File: src/rtl/vend_ctrl.sv
// -----------------------------------------------------------------------------
// vend_ctrl
// -----------------------------------------------------------------------------
// Sequencing controller for the coin-operated vending datapath. It accumulates
// coin deposits, fires a single-cycle dispense strobe once the price is
// reached, and then pays out any change one coin per cycle (dimes first, then
// a nickel). A customer cancel, or an inactivity timeout while collecting,
// refunds the full deposit through the same change path. Coins offered while
// a sale or refund is being paid out are rejected and not counted.
//
// Parameters
//   PRICE    item price in cents (multiple of 5, 5..40)
//   TIMEOUT  idle cycles in COLLECT before an automatic refund (>= 2)
//   CNT_W    timeout counter width, 2**CNT_W > TIMEOUT
//
// Ports
//   clk_i            system clock, rising edge
//   rst_i            synchronous active-high reset
//   nickle_i         5-cent coin strobe (highest priority)
//   dime_i           10-cent coin strobe
//   quarter_i        25-cent coin strobe (lowest priority)
//   cancel_i         cancel request, sampled every cycle
//   deposit_o        accumulated deposit in cents (deposit register)
//   soda_o           dispense strobe, one cycle per sale
//   change_nickel_o  pay one 5-cent coin this cycle
//   change_dime_o    pay one 10-cent coin this cycle
//   reject_o         a coin offered this cycle is not accepted (combinational)
//   busy_o           a sale or refund is being paid out
// -----------------------------------------------------------------------------
module vend_ctrl #(
    parameter int PRICE   = 20,
    parameter int TIMEOUT = 1000,
    parameter int CNT_W   = 10
) (
    input  logic       clk_i,
    input  logic       rst_i,
    input  logic       nickle_i,
    input  logic       dime_i,
    input  logic       quarter_i,
    input  logic       cancel_i,
    output logic [5:0] deposit_o,
    output logic       soda_o,
    output logic       change_nickel_o,
    output logic       change_dime_o,
    output logic       reject_o,
    output logic       busy_o
);

    localparam logic [5:0]       PRICE_C  = 6'(PRICE);
    localparam logic [CNT_W-1:0] TMO_LAST = CNT_W'(TIMEOUT - 1);

    typedef enum logic [1:0] {
        S_IDLE     = 2'd0,
        S_COLLECT  = 2'd1,
        S_DISPENSE = 2'd2,
        S_CHANGE   = 2'd3
    } state_t;

    state_t           state_q, state_d;
    logic [5:0]       deposit_q, deposit_d;
    logic [5:0]       change_q, change_d;
    logic [CNT_W-1:0] cnt_q, cnt_d;

    logic [5:0]       coin_val;
    logic             coin_any;
    logic             coin_multi;

    // Value of the single coin accepted this cycle, honouring the
    // nickel > dime > quarter priority. Zero when no strobe is present.
    function automatic logic [5:0] coin_value(input logic n, input logic d, input logic q);
        logic [5:0] v;
        v = 6'd0;
        if (n) begin
            v = 6'd5;
        end else if (d) begin
            v = 6'd10;
        end else if (q) begin
            v = 6'd25;
        end
        return v;
    endfunction

    assign coin_val   = coin_value(nickle_i, dime_i, quarter_i);
    assign coin_any   = nickle_i | dime_i | quarter_i;
    // Only one coin is taken per cycle; any extra strobe is a reject.
    assign coin_multi = (nickle_i & dime_i) | (nickle_i & quarter_i) | (dime_i & quarter_i);

    // -------------------------------------------------------------------------
    // Next-state and output decode
    // -------------------------------------------------------------------------
    always_comb begin
        state_d         = state_q;
        deposit_d       = deposit_q;
        change_d        = change_q;
        cnt_d           = cnt_q;
        soda_o          = 1'b0;
        change_nickel_o = 1'b0;
        change_dime_o   = 1'b0;
        reject_o        = 1'b0;
        busy_o          = 1'b0;

        case (state_q)
            S_IDLE: begin
                // Cancel means nothing with an empty deposit.
                reject_o = coin_multi;
                if (coin_any) begin
                    deposit_d = coin_val;
                    cnt_d     = '0;
                    state_d   = (coin_val >= PRICE_C) ? S_DISPENSE : S_COLLECT;
                end
            end

            S_COLLECT: begin
                if (cancel_i) begin
                    // Cancel wins over any coin offered in the same cycle.
                    reject_o  = coin_any;
                    change_d  = deposit_q;
                    deposit_d = 6'd0;
                    cnt_d     = '0;
                    state_d   = S_CHANGE;
                end else if (coin_any) begin
                    reject_o  = coin_multi;
                    deposit_d = deposit_q + coin_val;
                    cnt_d     = '0;
                    if (deposit_d >= PRICE_C) begin
                        state_d = S_DISPENSE;
                    end
                end else if (cnt_q == TMO_LAST) begin
                    // Inactivity timeout refunds exactly like a cancel.
                    change_d  = deposit_q;
                    deposit_d = 6'd0;
                    cnt_d     = '0;
                    state_d   = S_CHANGE;
                end else begin
                    cnt_d = cnt_q + 1'b1;
                end
            end

            S_DISPENSE: begin
                soda_o    = 1'b1;
                busy_o    = 1'b1;
                reject_o  = coin_any;
                change_d  = deposit_q - PRICE_C;
                deposit_d = 6'd0;
                state_d   = (change_d != 6'd0) ? S_CHANGE : S_IDLE;
            end

            S_CHANGE: begin
                busy_o   = 1'b1;
                reject_o = coin_any;
                // All amounts are multiples of 5, so this never underflows.
                if (change_q >= 6'd10) begin
                    change_dime_o = 1'b1;
                    change_d      = change_q - 6'd10;
                end else begin
                    change_nickel_o = 1'b1;
                    change_d        = change_q - 6'd5;
                end
                if (change_d == 6'd0) begin
                    state_d = S_IDLE;
                end
            end

            default: begin
                state_d   = S_IDLE;
                deposit_d = 6'd0;
                change_d  = 6'd0;
                cnt_d     = '0;
            end
        endcase
    end

    // -------------------------------------------------------------------------
    // State registers
    // -------------------------------------------------------------------------
    always_ff @(posedge clk_i) begin
        if (rst_i) begin
            state_q   <= S_IDLE;
            deposit_q <= 6'd0;
            change_q  <= 6'd0;
            cnt_q     <= '0;
        end else begin
            state_q   <= state_d;
            deposit_q <= deposit_d;
            change_q  <= change_d;
            cnt_q     <= cnt_d;
        end
    end

    assign deposit_o = deposit_q;

endmodule
File: config.mk
export PLATFORM = ihp-sg13g2
export DESIGN_NAME = vend_ctrl
export DESIGN_NICKNAME = d
export VERILOG_FILES = /design/src/rtl/vend_ctrl.sv
export SDC_FILE = /design/constraint.sdc
export NUM_CORES = 1
export LEC_CHECK = 0
export BUFFER_PORTS_ARGS = -buffer_cell sg13g2_buf_2
export CORE_MARGIN = 25
export CORE_UTILIZATION = 50
export CTS_BUF_LIST = sg13g2_buf_8
export DETAILED_ROUTE_END_ITERATION = 6
export HOLD_SLACK_MARGIN = 0.08
export PLACE_DENSITY_LB_ADDON = 0.25
export SYNTH_ARGS = -nofsm -noshare
export SYNTH_HDL_FRONTEND = slang
export SYNTH_SLANG_ARGS = --single-unit
File: constraint.sdc
create_clock -name clk_i -period 1.38 [get_ports clk_i]
set_input_delay 0 -clock clk_i [delete_from_list [all_inputs] [get_ports clk_i]]
set_output_delay 0 -clock clk_i [all_outputs]
set_load 0.05 [all_outputs]
==> metrics.cfg, run 1 <==
[clock_tree]
clock-sinks = 24
cts_tree = built
clk_latency_ns = 0.14
cts-root-buf = buf_8
clk_pin_slew_ns = 0.03
cts_buffers = 5
cts_resized = 0
cts_buffer_depth = 2
htree_num_levels = 2

[grt]
antenna_found_initial = 0
grt_usage = 0.0551
overflow = 0
grt_pass1_wl_um = 11600
grt_max_degree = 9
grt_pass1_vias = 1972

[yosys]
ys.flop_type = dfrbpq_1
netlist-cell-type-count = 34
synth_area_mm2 = 0.00364
yosys_warnings = 1
seq_area_frac_synth = 0.323
syn_avg_cell_area_um2 = 13.3
synthCells = 273
ys_ff_latch = 24

[finish]
layout_common_cells = o21ai_1 (32), dfrbpq_1 (24), tiehi (24)
fin_cells = 330
final_area_mm2 = 0.00408
drive_gt1_frac = 0.0970
final_common_cell = o21ai_1
area_growth_pct = 12.1
final_util = 0.581
diodes = 0
layout.nets = 338

[route]
num_vias = 2026
drt_iter0_markers = 122
avgViaCountPerCell = 6.14
wl_per_cell_um = 21.5
postRouteAntennaNets = 0
first_pass_iters = 4
drc_errors = 0
routed_wl_um = 7110

[placed_design]
routabilityCongestion = 0.482
dp_hpwl_um = 5690
place_ws_ns = 0.118
dp_cells = 324
placement.io_buffers = 16
placed_area_mm2 = 0.00395

[setup_path]
startpoint_type = flop
crit-reg2reg-launch = cnt_q[5]$_SDFFE_PP0P_
worstPathMaxFanout = 8
crit_required_ns = 1.40
crit_buf_inv = 1
rr_endpoint = change_q[0]$_SDFFE_PP0P_
r2r_cells = 7
setup.worst_path.end_class = flop
cp_num_cells = 7
worstPathArrival_ns = 1.30
timing.critical_path.to = change_q[0]$_SDFFE_PP0P_
cp_top_family = simple AND/OR/NAND/NOR gates
r2r_setup_slack_ns = 0.1
critical_path.cell_chain = and4_2 > and3_1 > nand3_1 > and2_2 > buf_1 > o21ai_1 > nor2b_1
cp_slowest_stage_delay_ns = 0.22
critPathLaunch = cnt_q[5]$_SDFFE_PP0P_
slowest_stage = dfrbpq_1
critPathKind = flop to flop

[timing]
hold_viol = 0
rsz0062_at_grt = no
finalClockSkew_ns = 0.00445
slew_viol_final = 0
max_slew_margin = 0.884
finalWorstSetupSlack_ns = 0.0966
worst_pin_slew_ns = 0.290
drv_fanout = 0
setup_total_negative_slack_ns = 0
period_needed_ns = 1.28
clock.fmax_ghz = 0.779
finalSetupViolations = 0
min_period_over_period = 0.930

[die]
start_util = 0.518
rows = 22
fp.dieW_um = 135
design.core.area_mm2 = 0.00703
nWellTaps = 0
io_pins = 17
die_height_um = 135
die_area_mm2 = 0.0183

[power]
vdd_drop_max_uv = 7700
p_leak_nw = 196
powerDensity_mw_per_mm2 = 518

[worst_hold_path]
hold_path_class = input pin to flop

[run_status]
status = finished, final reports clean

[flow_run]
cap_violations = 0

routing by layer:
layer,GRT usage,wire length [um],up-vias
Metal1,-,-,1074
Metal2,0.137,3690,910
Metal3,0.0885,3220,42
Metal4,0,194,0
Metal5,0,0,-
cell type report:
cell class | count | area (um2)
fillers | 425 | 2940
multi-input cells | 220 | 2180
flip-flops and latches | 24 | 1180
repair buffers | 43 | 363
tie cells | 24 | 174
clock buffers | 5 | 118
inverters | 14 | 76.2
registers in the layout (all words and copies together), names as in the netlist:
register	count
cnt_q	10
change_q	6
deposit_o	6
state_q	2
worst min path at each step:
| stage | from | to | slack (ns) | depth (start not counted) |
|---|---|---|---|---|
| 3_5_place_dp | rst_i | change_q[1]$_SDFFE_PP0P_ | 0.17 | 2 |
| 4_1_cts | cancel_i | cnt_q[3]$_SDFFE_PP0P_ | 0.23 | 4 |
| 5_1_grt | cancel_i | cnt_q[5]$_SDFFE_PP0P_ | 0.25 | 4 |
| 6_report | cancel_i | cnt_q[3]$_SDFFE_PP0P_ | 0.24 | 4 |
| 3_3_place_gp | rst_i | change_q[1]$_SDFFE_PP0P_ | 0.17 | 2 |
| 2_1_floorplan | rst_i | cnt_q[3]$_SDFFE_PP0P_ | 0.17 | 2 |
synth_stat cells, types with 2 or more instances:
library cell	instances	area share
xor2_1	4	0.016
buf_2	6	0.015
a22oi_1	10	0.030
or2_1	3	0.0075
o21ai_1	32	0.080
dfrbpq_1	24	0.32
nor2b_1	15	0.037
a221oi_1	8	0.032
or4_1	4	0.016
nand2b_1	7	0.017
nand2_1	22	0.044
nand4_1	7	0.021
nand3b_1	2	0.0070
a21o_1	5	0.017
inv_1	14	0.021
nor2_2	2	0.0060
and2_1	11	0.027
a21oi_1	22	0.055
or3_1	2	0.0070
buf_8	6	0.039
xnor2_1	10	0.040
nor3_1	13	0.032
nand3_1	10	0.025
nor2_1	22	0.044
buf_1	2	0.0040
and4_1	2	0.0080
worst reg2reg max path, stage delays in order (launching register included):
cell	delay (ns)
dfrbpq_1	0.22
and4_2	0.22
and3_1	0.15
nand3_1	0.08
and2_2	0.15
buf_1	0.12
o21ai_1	0.09
nor2b_1	0.12
cells by family (layout without fill, tap and decap cells):
logic type             Yosys count  in the layout  share of synthesized area
buffers and inverters           28             62                     0.0787
multiplexers                     1              1                    0.00498
AO/OA/AOI/OAI                   77             77                      0.214
flip-flops                      24             24                      0.323
XOR/XNOR                        14             14                     0.0558
other                            1             24                    0.00199
AND/OR/NAND/NOR                128            128                      0.322
timing repair:
action | in CTS | in global routing
hold buffers | 1 | 0
setup buffers | 0 | 0
hold endpoints to repair | 3 | 0
per-stage QoR:
stage | hold slack [ns] | power (W)
final | 0.237 | 0.00212
after global routing | 0.246 | 0.00222
after floorplan | 0.169 | 0.00154
after detailed placement | 0.170 | 0.00166
after CTS | 0.231 | 0.00212
after global placement | 0.169 | 0.00166
power breakdown:
group / internal (W) / switching (W)
Combinational: 0.000215 / 0.000374
Clock: 0.000268 / 0.000187
Sequential: 0.00102 / 0.0000545
Total: 0.00150 / 0.000616
Note: power is estimated with default switching activity, not from simulation.
==> run 2, diff against run 1 <==
clock period = 1.2 ns   (was 1.38 ns; I/O delays follow)
==> run 2 against run 1 <==
Worst hold slack improved by 0.015 ns. Largest cell class unchanged. Final area is 8.9% higher. Critical path type unchanged. Utilization rose by 5.2 points.
==> metrics.cfg, run 2 (synthesized netlist as in run 1, its figures left out) <==
[timing]
min_period_over_period = 0.978  ; +0.0477
finalWorstSetupSlack_ns = 0.0267  ; -0.0699 ns
finalClockSkew_ns = 0.00195  ; -0.00249 ns
clock.fmax_ghz = 0.852  ; +9.4%
slew_viol_final = 0  ; unchanged
rsz0062_at_grt = yes
max_slew_margin = 0.886  ; +0.00150
worst_pin_slew_ns = 0.286  ; -0.00376 ns
hold_viol = 0  ; unchanged
drv_fanout = 0  ; unchanged
finalSetupViolations = 0  ; unchanged
period_needed_ns = 1.17  ; -0.110 ns

[finish]
layout.nets = 372  ; +10%
diodes = 0  ; unchanged
final_common_cell = buf_1
layout_common_cells = buf_1 (55), o21ai_1 (32), tiehi (24), nor2_1 (22), nand2_1 (21)
final_area_mm2 = 0.00445  ; +8.9%
largest_register = cnt_q
multiInputGateArea_mm2 = 0.00223  ; +2.3%
drive_gt1_frac = 0.134  ; +0.0365
fillers = 407  ; -4.2%
area_growth_pct = 22.1
final_util = 0.633  ; +0.0519
largest_reg_flops = 10  ; unchanged
ff_latch_area_mm2 = 0.00119  ; +0.93%

[die]
die_area_mm2 = 0.0183  ; unchanged
design.core.area_mm2 = 0.00703  ; unchanged
fp.dieW_um = 135  ; unchanged
rows = 22  ; unchanged
nWellTaps = 0  ; unchanged
die_height_um = 135  ; unchanged
io_pins = 17  ; unchanged
start_util = 0.518  ; unchanged

[flow_run]
cap_violations = 0  ; unchanged

[route]
routed_wl_um = 7540  ; +6.1%
num_vias = 2177  ; +7.5%
drt_iter0_markers = 177  ; +45%
wl_per_cell_um = 20.5  ; -4.6%
postRouteAntennaNets = 0  ; unchanged
first_pass_iters = 4  ; unchanged
avgViaCountPerCell = 5.93  ; -3.4%
drc_errors = 0  ; unchanged

[clock_tree]
clk_latency_ns = 0.14  ; about the same
cts_buffer_depth = 2  ; unchanged
htree_num_levels = 2  ; unchanged
clock-sinks = 24  ; unchanged
cts_buffers = 5  ; unchanged
clk_pin_slew_ns = 0.03  ; about the same
cts-root-buf = buf_8
cts_tree = built

[setup_path]
critPathKind = flop to flop
setup.worst_path.end_class = flop
crit_required_ns = 1.22  ; -0.18 ns
worstPathArrival_ns = 1.20  ; -0.10 ns
r2r_cells = 7  ; unchanged
startpoint_type = flop
worstPathMaxFanout = 7  ; -1

[worst_hold_path]
hold_path_depth = 4  ; unchanged
hold_path_class = input pin to flop

[grt]
grt_pass1_vias = 2110  ; +7.0%
antenna_found_initial = 0  ; unchanged
grt_pass1_wl_um = 12100  ; +3.9%
grt_usage = 0.0580  ; +0.00291
grt_max_degree = 9  ; unchanged
overflow = 0  ; unchanged

[placed_design]
routabilityCongestion = 0.485  ; +0.54%
placed_area_mm2 = 0.00414  ; +4.8%
place_ws_ns = 0.000546  ; -0.117 ns
placement.io_buffers = 16  ; unchanged
dp_hpwl_um = 5960  ; +4.8%

[power]
total_power_w = 0.00255  ; +20%
vdd_drop_max_uv = 5350  ; -31%
p_leak_nw = 177  ; -9.5%
powerDensity_mw_per_mm2 = 572  ; +10%

[run_status]
status = finished, final reports clean

==> run 2: changes by cell type in the layout (fill, tap and decap cells not counted), sizes merged <==
| cell | change |
|---|---|
| inv | +3 |
| buf | +34 |
==> run 2: layout make-up <==
type                    instances  share of cell area
multi-input cells             220               0.501
flip-flops and latches         24               0.267
repair buffers                 77               0.146
tie cells                      24              0.0392
clock buffers                   5              0.0265
inverters                      14              0.0171
clock inverters                 3             0.00367
==> run 2: worst max-delay path, stage by stage (launching register included) <==
cell and delay, ns:
dfrbpq_1 0.18, and4_2 0.21, and3_1 0.15, nand3_1 0.08, and2_2 0.15, buf_8 0.09, o21ai_1 0.08, nor2b_1 0.10
==> run 2: final timing paths <==
kind	startpoint	endpoint	slack (ns)
setup / recovery	cnt_q[7]$_SDFFE_PP0P_	change_q[0]$_SDFFE_PP0P_	0.03
hold / removal	cancel_i	cnt_q[0]$_SDFFE_PP0P_	0.25
setup reg to reg	cnt_q[7]$_SDFFE_PP0P_	change_q[0]$_SDFFE_PP0P_	0.03
hold reg to reg	change_q[1]$_SDFFE_PP0P_	change_q[1]$_SDFFE_PP0P_	0.33
==> run 2: layer usage <==
metal   track usage  routed length (um)
Metal3       0.0927                3330
Metal4      0.00180                 384
Metal2        0.143                3830
Metal5            0                   0
==> run 2: through the flow <==
step                      hold slack (ns)  instances  setup TNS (ns)
after floorplan                     0.169        296         -0.0554
final                               0.252        367               0
after global routing                0.263        367          -0.213
after global placement              0.180        346               0
after detailed placement            0.184        346               0
after CTS                           0.230        356               0
==> run 2: timing repair <==
item / CTS / global route
hold buffers: 1 / 0
setup endpoints to repair: 1 / 17
pin swaps: 1 / 20
setup buffers: 1 / 11
resized for setup: 0 / 15
hold endpoints to repair: 1 / 0
==> run 2: report_power, final <==
group          internal, W  switching (W)
logic             0.000306       0.000470
registers          0.00118      0.0000575
clock network     0.000316       0.000220
